File: src/rtl/match_sequencer.sv
// -----------------------------------------------------------------------------
// match_sequencer
//   Single-clock volleyball match controller. It owns both point counters and
//   both set tallies, and applies the set-win rule. The target is SET_PTS with
//   a 2-point lead in the ordinary sets and TB_PTS in the deciding set. A
//   counter that reaches its saturation value always wins the set, so it can
//   never wrap. A one-level history lets the operator revert the last awarded
//   point, including a point that closed a set or the match.
//
// Ports
//   clk        in   system clock, all state changes on the rising edge
//   rst        in   synchronous reset, active-low
//   pt_a/pt_b  in   one-cycle pulse: point to team A / team B
//   undo       in   one-cycle pulse: revert the last awarded point
//   next       in   one-cycle pulse: start match / advance set / clear match
//   pnt1/pnt2  out  team A / team B points
//   set1/set2  out  team A / team B sets won
//   set_num    out  current set 1..2*SETS_TO_WIN-1 (0 while idle)
//   serve      out  0 = team A serving, 1 = team B serving
//   mode25_15  out  1 = ordinary set target, 0 = deciding set target
//   RCOpnt1/2  out  one-cycle pulse: team A / team B won the set
//   match_over out  high while the match is finished
//   state      out  00 IDLE, 01 PLAY, 10 SET_END, 11 MATCH_END
// -----------------------------------------------------------------------------
module match_sequencer #(
  parameter int unsigned SET_PTS     = 25,
  parameter int unsigned TB_PTS      = 15,
  parameter int unsigned SETS_TO_WIN = 3,
  parameter int unsigned PNT_W       = 5
) (
  input  logic             clk,
  input  logic             rst,
  input  logic             pt_a,
  input  logic             pt_b,
  input  logic             undo,
  input  logic             next,
  output logic [PNT_W-1:0] pnt1,
  output logic [PNT_W-1:0] pnt2,
  output logic [1:0]       set1,
  output logic [1:0]       set2,
  output logic [2:0]       set_num,
  output logic             serve,
  output logic             mode25_15,
  output logic             RCOpnt1,
  output logic             RCOpnt2,
  output logic             match_over,
  output logic [1:0]       state
);

  localparam int unsigned      LAST_SET_I = 2 * SETS_TO_WIN - 1;
  localparam logic [2:0]       LAST_SET   = LAST_SET_I[2:0];
  localparam logic [1:0]       SETS_WIN   = SETS_TO_WIN[1:0];
  localparam logic [PNT_W-1:0] PNT_MAX    = '1;
  localparam logic [PNT_W:0]   SET_T      = SET_PTS[PNT_W:0];
  localparam logic [PNT_W:0]   TB_T       = TB_PTS[PNT_W:0];
  localparam logic [PNT_W:0]   LEAD       = (PNT_W + 1)'(2);

  typedef enum logic [1:0] {
    IDLE      = 2'b00,
    PLAY      = 2'b01,
    SET_END   = 2'b10,
    MATCH_END = 2'b11
  } state_t;

  state_t st;

  // One-level undo history
  logic [PNT_W-1:0] h_pnt1;
  logic [PNT_W-1:0] h_pnt2;
  logic             h_serve;
  logic             h_valid;

  // Point-award helpers
  logic [PNT_W:0]   target;
  logic [PNT_W-1:0] a_inc;
  logic [PNT_W-1:0] b_inc;
  logic             a_win;
  logic             b_win;
  logic [1:0]       set1_inc;
  logic [1:0]       set2_inc;
  logic [2:0]       set_num_inc;
  logic             one_point;

  always_comb begin
    target      = (set_num == LAST_SET) ? TB_T : SET_T;
    a_inc       = (pnt1 == PNT_MAX) ? pnt1 : pnt1 + 1'b1;
    b_inc       = (pnt2 == PNT_MAX) ? pnt2 : pnt2 + 1'b1;
    // Lead test is done one bit wider so that "v - o >= 2" cannot underflow.
    a_win       = (({1'b0, a_inc} >= target) && ({1'b0, a_inc} >= {1'b0, pnt2} + LEAD))
                  || (a_inc == PNT_MAX);
    b_win       = (({1'b0, b_inc} >= target) && ({1'b0, b_inc} >= {1'b0, pnt1} + LEAD))
                  || (b_inc == PNT_MAX);
    set1_inc    = set1 + 2'd1;
    set2_inc    = set2 + 2'd1;
    set_num_inc = set_num + 3'd1;
    one_point   = pt_a ^ pt_b;
  end

  assign state = st;

  always_ff @(posedge clk) begin
    if (!rst) begin
      st         <= IDLE;
      pnt1       <= '0;
      pnt2       <= '0;
      set1       <= '0;
      set2       <= '0;
      set_num    <= '0;
      serve      <= 1'b0;
      mode25_15  <= 1'b1;
      RCOpnt1    <= 1'b0;
      RCOpnt2    <= 1'b0;
      match_over <= 1'b0;
      h_pnt1     <= '0;
      h_pnt2     <= '0;
      h_serve    <= 1'b0;
      h_valid    <= 1'b0;
    end else begin
      RCOpnt1 <= 1'b0;
      RCOpnt2 <= 1'b0;

      // Strict priority: the highest asserted pulse owns the cycle, even
      // when it is not valid in the current state; lower pulses are dropped.
      if (undo) begin
        if (h_valid && (st != IDLE)) begin
          pnt1    <= h_pnt1;
          pnt2    <= h_pnt2;
          serve   <= h_serve;
          h_valid <= 1'b0;
          if ((st == SET_END) || (st == MATCH_END)) begin
            // The set winner scored the last point, so it is the server.
            if (serve) set2 <= set2 - 2'd1;
            else       set1 <= set1 - 2'd1;
            st         <= PLAY;
            match_over <= 1'b0;
          end
        end
      end else if (next) begin
        unique case (st)
          IDLE: begin
            st        <= PLAY;
            set_num   <= 3'd1;
            pnt1      <= '0;
            pnt2      <= '0;
            serve     <= 1'b0;
            mode25_15 <= 1'b1;
            h_valid   <= 1'b0;
          end
          SET_END: begin
            st        <= PLAY;
            set_num   <= set_num_inc;
            pnt1      <= '0;
            pnt2      <= '0;
            serve     <= ~set_num_inc[0];
            mode25_15 <= (set_num_inc != LAST_SET);
            h_valid   <= 1'b0;
          end
          MATCH_END: begin
            st         <= IDLE;
            pnt1       <= '0;
            pnt2       <= '0;
            set1       <= '0;
            set2       <= '0;
            set_num    <= '0;
            serve      <= 1'b0;
            mode25_15  <= 1'b1;
            match_over <= 1'b0;
            h_valid    <= 1'b0;
          end
          default: ;
        endcase
      end else if (one_point && (st == PLAY)) begin
        h_pnt1  <= pnt1;
        h_pnt2  <= pnt2;
        h_serve <= serve;
        h_valid <= 1'b1;
        if (pt_a) begin
          pnt1  <= a_inc;
          serve <= 1'b0;
          if (a_win) begin
            set1    <= set1_inc;
            RCOpnt1 <= 1'b1;
            if (set1_inc == SETS_WIN) begin
              st         <= MATCH_END;
              match_over <= 1'b1;
            end else begin
              st <= SET_END;
            end
          end
        end else begin
          pnt2  <= b_inc;
          serve <= 1'b1;
          if (b_win) begin
            set2    <= set2_inc;
            RCOpnt2 <= 1'b1;
            if (set2_inc == SETS_WIN) begin
              st         <= MATCH_END;
              match_over <= 1'b1;
            end else begin
              st <= SET_END;
            end
          end
        end
      end
    end
  end

endmodule
File: config.mk
export PLATFORM = ihp-sg13g2
export DESIGN_NAME = match_sequencer
export DESIGN_NICKNAME = d
export VERILOG_FILES = /design/src/rtl/match_sequencer.sv
export SDC_FILE = /design/constraint.sdc
export NUM_CORES = 1
export LEC_CHECK = 0
export BUFFER_PORTS_ARGS = -buffer_cell sg13g2_buf_2
export CAP_MARGIN = 20
export CORE_MARGIN = 30
export CORE_UTILIZATION = 35
export CTS_CLUSTER_SIZE = 5
export DETAILED_ROUTE_END_ITERATION = 7
export MAX_ROUTING_LAYER = Metal4
export PLACE_DENSITY = 0.63
export SYNTH_ARGS = -nofsm -noshare
export SYNTH_HDL_FRONTEND = slang
export SYNTH_SLANG_ARGS = --single-unit
File: constraint.sdc
create_clock -name clk -period 2.36 [get_ports clk]
set_clock_uncertainty 0.1 [all_clocks]
set_input_delay 0.118 -clock clk [delete_from_list [all_inputs] [get_ports clk]]
set_output_delay 0.118 -clock clk [all_outputs]
set_load 0.01 [all_outputs]
==> results of run 1 <==
==> cells in the mapped netlist, types with 2 or more instances <==
| cell type | number |
|---|---|
| nand2_1 | 48 |
| o21ai_1 | 32 |
| nand4_1 | 6 |
| and2_1 | 12 |
| nor3_1 | 8 |
| and3_1 | 3 |
| a22oi_1 | 9 |
| mux2_1 | 7 |
| or3_1 | 2 |
| inv_1 | 20 |
| a21o_1 | 8 |
| buf_2 | 3 |
| xor2_1 | 2 |
| nand2b_1 | 11 |
| nor2_1 | 22 |
| a221oi_1 | 11 |
| nand3_1 | 10 |
| dfrbpq_1 | 36 |
| and4_1 | 4 |
| or2_1 | 6 |
| nor2b_1 | 11 |
| nand3b_1 | 4 |
| a21oi_1 | 32 |
| nor4_1 | 2 |
| buf_1 | 20 |
==> cell families (layout without fill, tap and decap cells) <==
family	after synthesis	count (layout)	share of synthesized area
AND/OR/NAND/NOR	149	149	0.289
other	1	36	0.00162
flip-flops	36	36	0.394
XOR/XNOR	3	3	0.00972
buffers and inverters	44	90	0.0680
multiplexers	7	7	0.0284
AO/OA/AOI/OAI	92	92	0.210
==> repair_timing <==
action / CTS / global route
hold endpoints to repair: 1 / 0
setup endpoints to repair: 0 / 0
hold buffers: 1 / 0
==> metrics by stage <==
stage / hold slack (ps) / cells / power [mW] / util / cell area (µm²)
after floorplan: 83.4 / 367 / 0.947 / - / 4730
after global placement: 189 / 399 / 0.986 / 0.404 / 5000
after detailed placement: 196 / 399 / 0.987 / 0.404 / 5000
after CTS: 148 / 413 / 1.28 / 0.418 / 5170
after global routing: 163 / 413 / 1.32 / 0.418 / 5170
final: 162 / 413 / 1.27 / 0.418 / 5170
==> flip-flops by register name, summed over array words and instances, names as in the netlist, 2 cells and up <==
signal and flops:
set_num 3, pnt2 5, state 2, h_pnt1 5, pnt1 5, set2 2, h_pnt2 5, set1 2
==> area by class of cell <==
class | count | area share
tie cells | 36 | 0.0506
clock inverters | 4 | 0.00421
repair buffers | 57 | 0.0920
inverters | 20 | 0.0211
multi-input cells | 251 | 0.465
flip-flops and latches | 36 | 0.341
clock buffers | 9 | 0.0253
==> worst register-to-register path: cells and delay by family, from the launching register on <==
kind / cells / stage delay, ps
and+or+nand+nor: 6 / 980
buffers and inverters: 2 / 360
DFF: 1 / 260
AOI/OAI and AO/OA: 2 / 100
==> report_power, final <==
group / total (mW) / internal, mW / switching [mW]
combinational: 0.128 / 0.0497 / 0.0783
clock: 0.296 / 0.145 / 0.151
sequential: 0.849 / 0.837 / 0.0123
==> worst paths after layout <==
kind	start	endpoint	slack (ps)	cells past startpoint
worst min-delay path	next	set_num[0]	160	4
worst max-delay path	pnt2[2]	set2[0]	420	10
worst min register to register	h_pnt1[0]	h_pnt1[0]	200	2
worst max register to register	pnt2[2]	set2[0]	420	10
==> layer usage <==
| layer | track usage | part of all wire |
|---|---|---|
| Metal2 | 0.112 | 0.55 |
| Metal3 | 0.0659 | 0.42 |
| Metal4 | 0 | 0.024 |
| Metal5 | - | 0 |
==> results by group, run 1 <==
Outcome
  • Status: finished, final reports clean

Logic synthesis
  • Synth Register Bits: 36
  • Top cells by area, synth: dfrbpq_1 (39%), nand2_1 (7.8%), a21oi_1 (6.5%)
  • Post-Syn Area: between 4000 and 5000 µm²
  • Yosys cell types: 28
  • Cell count after synthesis: around 330
  • Largest area contributor in the netlist: dfrbpq_1
  • Synth top area share: 0.394
  • Main synth FF type: dfrbpq_1
  • Post-synthesis sequential area ratio: 0.394
  • YS warnings: 1
  • Avg Inst Size Synth: between 10 and 15 µm²

Drt
  • Wire per inst: between 20 and 25 µm
  • Metal4 wire len: roughly 230 µm
  • Initial DRC Count: around 150
  • Routed wl Metal3: around 4000 µm
  • DR vias/cell: 5.87
  • Number of remaining DRC errors: 0
  • Vias: 2426
  • Metal2 wire length: 5300 µm
  • Final wirelength: 9550 µm
  • Routed Antenna Nets: 0
  • Pre-antenna DRT Iters: 4

Worst setup path
  • Critical path cell sequence: buf_1 > nand4_1 > buf_1 > and4_1 > o21ai_1 > nand4_1 > nand3_1 > nand4_1 > or3_1 > a21oi_1
  • CP required: between 2000 and 2500 ps
  • WP data arrival: approximately 1900 ps
  • Startpoint type of the worst setup path: flop
  • CP delay by family, top: simple AND/OR/NAND/NOR gates
  • Crit-path most repeated cell: nand4_1
  • Largest stage delay, worst path: about 260 ps
  • Number of buffers and inverters on the critical path: 2
  • Crit path kind: reg -> reg
  • Worst-path cell with the longest stage delay: dfrbpq_1
  • Crit path max fanout: 8
  • CP endpoint kind: flop

STA
  • Min Tclk post-route: around 1900 ps
  • Finish-stage setup viols: 0
  • Setup TNS: 0 ps
  • Slew Limit Fails: 0
  • Setup ws final: approximately 420 ps
  • Max-slew headroom: 0.862
  • Pins over their fanout limit: 0
  • RSZ-0062 raised after global routing: no
  • Slew @ Worst Pin: around 350 ps
  • Highest clock rate: around 510 MHz
  • Fin crit share: 0.823
  • Final Hold Viols: 0

Global route
  • Number of global-route vias before repair: approximately 2400
  • GRT Total Usage: 0.0599
  • Largest net degree at the start of global routing: 9
  • Gr ovfl total: 0
  • Number of antenna violations at the first check in global routing: 0
  • First-pass GRT wire length: about 15000 µm

Run
  • Max-Cap Viols: 0

Finish
  • Fillers: between 800 and 900
  • P&R area growth vs syn: 15.3%
  • Nets: 417
  • # diodes: 0
  • Most common cell after layout, fill and taps aside: nand2_1
  • Area of the multi-input gates: between 2000 and 2500 µm²
  • Most frequent cells in the layout: nand2_1 (48), dfrbpq_1 (36), tiehi (36)
  • Sequential Area: ~1800 µm²
  • Share of cells above drive strength 1: 0.0920

Floorplan
  • Core area: 12400 µm²
  • Die area: 30000 µm²
  • # IOs: 30
  • Tap cells: 0
  • Row cnt: 29
  • Starting Density: 0.362
  • Die Ht: between 150 and 200 µm
  • Die Wd: between 150 and 200 µm

Clocking
  • Root buffer selected by CTS: buf_4
  • TritonCTS sink count: 36
  • CTS H-tree lvls: 3
  • CTS tree: built
  • Post-cts sizing count: 0
  • # Post-CTS Setup Buffers: 0
  • Worst-case clock buffer depth: 2
  • Worst-Skew Late Latency: about 230 ps
  • Clock-pin slew on the worst setup and hold paths: around 40 ps
  • CTS buffer count: 9

Placed design
  • Placer congestion estimate: between 0.5 and 0.6
  • Dpl ws: around 410 ps
  • Hpwl dp: about 7500 µm
  • Count of input and output buffers: 29

Power
  • Leak: roughly 460 nW
  • IR drop worst, VDD: between 2 and 3 mV
  • PD cells: between 200 and 250 nW/µm²

Hold path
  • Hold Crit Class: in -> reg
(Power assumes the default switching activity.)
==> run 2, diff against run 1 <==
- PLACE_DENSITY: 0.63 -> 0.65
- clock period: 2.36 -> 1.7 ns (I/O delays scaled with it)
==> results by group, run 2 (synthesis gave the netlist of run 1 again) <==
Drt
  • Wire per inst: approximately 23 µm
  • Initial DRC Count: about 140
  • Metal4 wire len: around 290 µm
  • Final wirelength: between 10000 and 15000 µm
  • Pre-antenna DRT Iters: 4
  • DR vias/cell: 5.86
  • Number of remaining DRC errors: 0
  • Routed wl Metal3: between 4000 and 5000 µm
  • Routed Antenna Nets: 0
  • Metal2 wire length: between 5000 and 6000 µm
  • Vias: 2604

Worst setup path
  • CP endpoint kind: flop
  • Worst flop-to-flop path startpoint: pnt2[1]
  • Worst Reg-to-Reg Cells: 10
  • Crit path kind: reg -> reg
  • CP required: ~1700 ps
  • Crit path max fanout: 7
  • WP data arrival: approximately 1600 ps
  • Startpoint type of the worst setup path: flop
  • CP Launch Point: pnt2[1]

STA
  • Setup TNS: 0 ps
  • Finish-stage setup viols: 0
  • RSZ-0062 raised after global routing: yes
  • Slew Limit Fails: 0
  • Final Hold Viols: 0
  • WHS: around 120 ps
  • Fin crit share: 0.952
  • Max-slew headroom: 0.893
  • Highest clock rate: 618 MHz
  • Pins over their fanout limit: 0
  • Slew @ Worst Pin: 268 ps
  • Min Tclk post-route: approximately 1600 ps

Floorplan
  • Die area: 30000 µm²
  • Starting Density: 0.362
  • Die Ht: roughly 170 µm
  • Row cnt: 29
  • Tap cells: 0
  • Core area: ~12000 µm²
  • Die Wd: about 170 µm
  • # IOs: 30

Global route
  • Largest net degree at the start of global routing: 9
  • GRT Total Usage: 0.0642
  • Number of antenna violations at the first check in global routing: 0
  • Gr ovfl total: 0
  • First-pass GRT wire length: about 16000 µm
  • GR Util Metal4: 0
  • Metal2 Use GR: 0.123
  • Busiest metal layer after global routing: Metal2
  • Metal3 global-route usage: 0.0686
  • Number of global-route vias before repair: ~2700

Placed design
  • Count of input and output buffers: 29
  • Hpwl dp: between 7000 and 8000 µm
  • Placed Area: about 5200 µm²
  • Placer congestion estimate: between 0.5 and 0.6

Power
  • Tot Pwr: roughly 1.8 mW
  • IR drop worst, VDD: between 3 and 4 mV
  • PD cells: ~330 nW/µm²
  • Part of the power in combinational logic: 0.114
  • Clock Power Share: 0.227
  • Internal power: between 1 and 1.5 mW
  • Leak: roughly 450 nW
  • Flop pwr share: 0.660
  • P_sw: 334 µW
  • Net Sw Frac: 0.187

Finish
  • Most frequent cells in the layout: nand2_1 (48), buf_1 (45), buf_2 (40)
  • P&R area growth vs syn: 22.0%
  • # diodes: 0
  • Most common cell after layout, fill and taps aside: nand2_1
  • Final Cell Area: roughly 5500 µm²
  • Nets: 448
  • Post-layout util: 0.442
  • Share of cells above drive strength 1: 0.135

Hold path
  • Hold Startpoint: undo
  • Hold Crit Class: in -> reg
  • Hold depth: 5

Clocking
  • CTS buffer count: 9
  • Clock-pin slew on the worst setup and hold paths: about 40 ps
  • CTS H-tree lvls: 3
  • Worst-Skew Late Latency: roughly 220 ps
  • Worst-case clock buffer depth: 2
  • Root buffer selected by CTS: buf_4
  • CTS tree: built
  • TritonCTS sink count: 36

Run
  • Max-Cap Viols: 0

Outcome
  • Status: finished, final reports clean
==> run 2: changes by cell type in the layout (fill, tap and decap cells not counted), moves of 2 or more <==
cell      delta
buf_1       +18
dfrbpq_1     -6
buf_8        +2
dfrbpq_2     +6
buf_2       +11
==> run 2: metal layers <==
metal / up-vias / share of wire
Metal1: 1360 / -
Metal2: 1185 / 0.55
Metal3: 59 / 0.42
Metal4: 0 / 0.029
Metal5: - / 0
==> run 2: final timing paths <==
check	slack, ps	endpoint
worst max-delay path	80	match_over
worst min-delay path	120	pnt2[2]
worst max register to register	80	match_over
worst min register to register	200	h_pnt1[0]
==> run 2: final cells by class <==
class | instances | area [µm²]
fill | 799 | 6900
inverter | 20 | 109
multi-input combinational | 251 | 2410
clock inverter | 4 | 21.8
clock buffer | 9 | 131
timing repair buffer | 88 | 753
tie | 36 | 261
sequential | 36 | 1770
==> run 2: worst max-delay path: stages (launching register included) <==
cell	delay (ps)
dfrbpq_2	210
buf_8	90
or2_1	120
a221oi_1	160
a221oi_1	70
nand3b_1	120
o21ai_1	170
a22oi_1	140
buf_2	110
o21ai_1	80
and3_1	120
==> run 2: timing repair <==
| item | 4_1_cts | 5_1_grt |
|---|---|---|
| hold buffers | 1 | 0 |
| resized for setup | 0 | 18 |
| pin swaps | 1 | 12 |
| setup buffers | 0 | 4 |
| setup endpoints to repair | 1 | 7 |
| endpoints found under the hold margin | 6 | 0 |
==> run 2: power by group through the flow <==
stage	sequential (mW)	combinational, mW	clock [mW]
3_5_place_dp	1.19	0.197	0
3_3_place_gp	1.19	0.195	0
5_1_grt	1.18	0.228	0.457
6_report	1.18	0.202	0.404
4_1_cts	1.17	0.199	0.422
2_1_floorplan	1.19	0.126	0
==> run 2: metrics by stage <==
| stage | cells | setup slack (ps) |
|---|---|---|
| after global routing | 444 | -12.3 |
| after detailed placement | 426 | 18.6 |
| after CTS | 440 | 0.0877 |
| after floorplan | 367 | 101 |
| final | 444 | 81.7 |
| after global placement | 426 | 23.9 |
==> run 3, diff against run 2 <==
- GPL_TIMING_DRIVEN: default -> 0
==> results by group, run 3 (synthesis gave the netlist of run 1 again) <==
Outcome
  • Status: finished with violations
  • Failing checks: setup timing

Floorplan
  • Tap cells: 0
  • Die Wd: approximately 170 µm
  • # IOs: 30
  • Die area: about 30000 µm²
  • Starting Density: 0.362
  • Die Ht: 173 µm
  • Row cnt: 29
  • Core area: approximately 12000 µm²

Finish
  • Post-layout util: 0.467
  • Most common cell after layout, fill and taps aside: buf_1
  • Layout Cells excl Fill: 461
  • # diodes: 0
  • P&R area growth vs syn: 28.9%
  • Share of cells above drive strength 1: 0.184
  • Most frequent cells in the layout: buf_1 (49), nand2_1 (44), buf_2 (43)
  • Nets: 465

Power
  • Internal power: roughly 1.5 mW
  • Leak: roughly 440 nW
  • PD cells: ~320 nW/µm²
  • Part of the power in combinational logic: 0.133
  • IR drop worst, VDD: 3.48 mV
  • Clock Power Share: 0.225
  • Flop pwr share: 0.642
  • P_sw: 361 µW
  • Net Sw Frac: 0.197

Placed design
  • Count of input and output buffers: 28
  • Hpwl dp: around 7800 µm
  • Placer congestion estimate: 0.590
  • Dpl ws: -385 ps
  • Post-Place Cells: between 400 and 500

Worst setup path
  • Crit path max fanout: 8
  • CP endpoint kind: flop
  • Crit path kind: reg -> reg
  • WP data arrival: 1750 ps
  • CP required: around 1700 ps
  • Startpoint type of the worst setup path: flop

STA
  • Min Tclk post-route: 1730 ps
  • Finish-stage setup viols: 4
  • Fin crit share: 1.02
  • Slew @ Worst Pin: 336 ps
  • Setup TNS: -48.3 ps
  • Max-slew headroom: 0.866
  • Pins over their fanout limit: 0
  • Final Hold Viols: 0
  • Highest clock rate: about 580 MHz
  • WHS: roughly 120 ps
  • Slew Limit Fails: 0
  • Setup ws final: -29.0 ps
  • RSZ-0062 raised after global routing: yes

Drt
  • Pre-antenna DRT Iters: 4
  • Final wirelength: around 11000 µm
  • Vias: roughly 2800
  • Initial DRC Count: about 220
  • Wire per inst: between 20 and 25 µm
  • Number of remaining DRC errors: 0
  • DR vias/cell: 6.04
  • Routed Antenna Nets: 0

Global route
  • GRT Total Usage: 0.0671
  • First-pass GRT wire length: between 15000 and 20000 µm
  • Largest net degree at the start of global routing: 9
  • Number of antenna violations at the first check in global routing: 0
  • Gr ovfl total: 0
  • Number of global-route vias before repair: 2717

Hold path
  • Hold Crit Class: in -> reg

Clocking
  • Clock-pin slew on the worst setup and hold paths: 40 ps
  • Root buffer selected by CTS: buf_4
  • TritonCTS sink count: 36
  • Worst-case clock buffer depth: 2
  • CTS buffer count: 9
  • Worst-Skew Late Latency: around 240 ps
  • CTS tree: built
  • CTS H-tree lvls: 3

Run
  • Max-Cap Viols: 0
==> run 3: changes by cell type in the layout (fill, tap and decap cells not counted), moves of 3 or more <==
cell and change:
buf_2 +3, nand2_1 -4, buf_1 +4, buf_8 +6
buf_4 +4, nand2_2 +4
==> run 3: repair_timing <==
item                                    in CTS  in global routing
endpoints found under the setup margin      10                 16
gates resized for setup                     32                 28
hold endpoints to repair                     6                  0
hold buffers                                 1                  0
setup buffers                               21                 12
pin swaps                                   11                 21
==> run 3: worst max-delay path: stages (launching register included) <==
cell,delay (ps)
dfrbpq_2,230
buf_2,110
buf_4,110
nand3_1,80
nand3_1,80
a221oi_1,90
nand3b_1,130
o21ai_1,200
a22oi_1,150
buf_1,100
nor3_2,70
mux2_1,170
==> run 3: layout make-up <==
cell class | count | area (µm²)
inverter | 20 | 111
clock inverter | 4 | 21.8
clock buffer | 9 | 131
timing repair buffer | 83 | 807
multi-input combinational | 251 | 2470
fill | 770 | 6590
tie | 36 | 261
sequential | 36 | 1770
buffer | 22 | 201
==> run 3: final timing paths <==
kind / startpoint / end / depth (start not counted) / slack (ps)
setup / recovery: pnt1[2] / state[0] / 11 / -30
hold / removal: next / set_num[0] / 4 / 120
setup reg to reg: pnt1[2] / state[0] / 11 / -30
hold reg to reg: h_pnt2[4] / h_pnt2[4] / 2 / 200
==> run 3: through the flow <==
| stage | area (µm²) | total power, mW |
|---|---|---|
| 2_1_floorplan | 4730 | 1.32 |
| 3_3_place_gp | 4990 | 1.37 |
| 3_5_place_dp | 5140 | 1.38 |
| 4_1_cts | 5590 | 1.83 |
| 5_1_grt | 5770 | 1.91 |
| 6_report | 5770 | 1.83 |
==> run 3: routing by layer <==
| metal | GRT usage | vias to the layer above | routed length, µm |
|---|---|---|---|
| Metal1 | - | 1398 | - |
| Metal2 | 0.125 | 1273 | 5650 |
| Metal3 | 0.0746 | 114 | 4650 |
| Metal4 | 0 | 0 | 709 |
| Metal5 | - | - | 0 |
==> run 3: power by group through the flow <==
| stage | clock network (mW) | logic [mW] | registers [mW] |
|---|---|---|---|
| after floorplan | 0 | 0.126 | 1.19 |
| after global routing | 0.463 | 0.264 | 1.18 |
| after detailed placement | 0 | 0.196 | 1.19 |
| after CTS | 0.428 | 0.225 | 1.18 |
| final | 0.413 | 0.243 | 1.18 |
| after global placement | 0 | 0.183 | 1.19 |
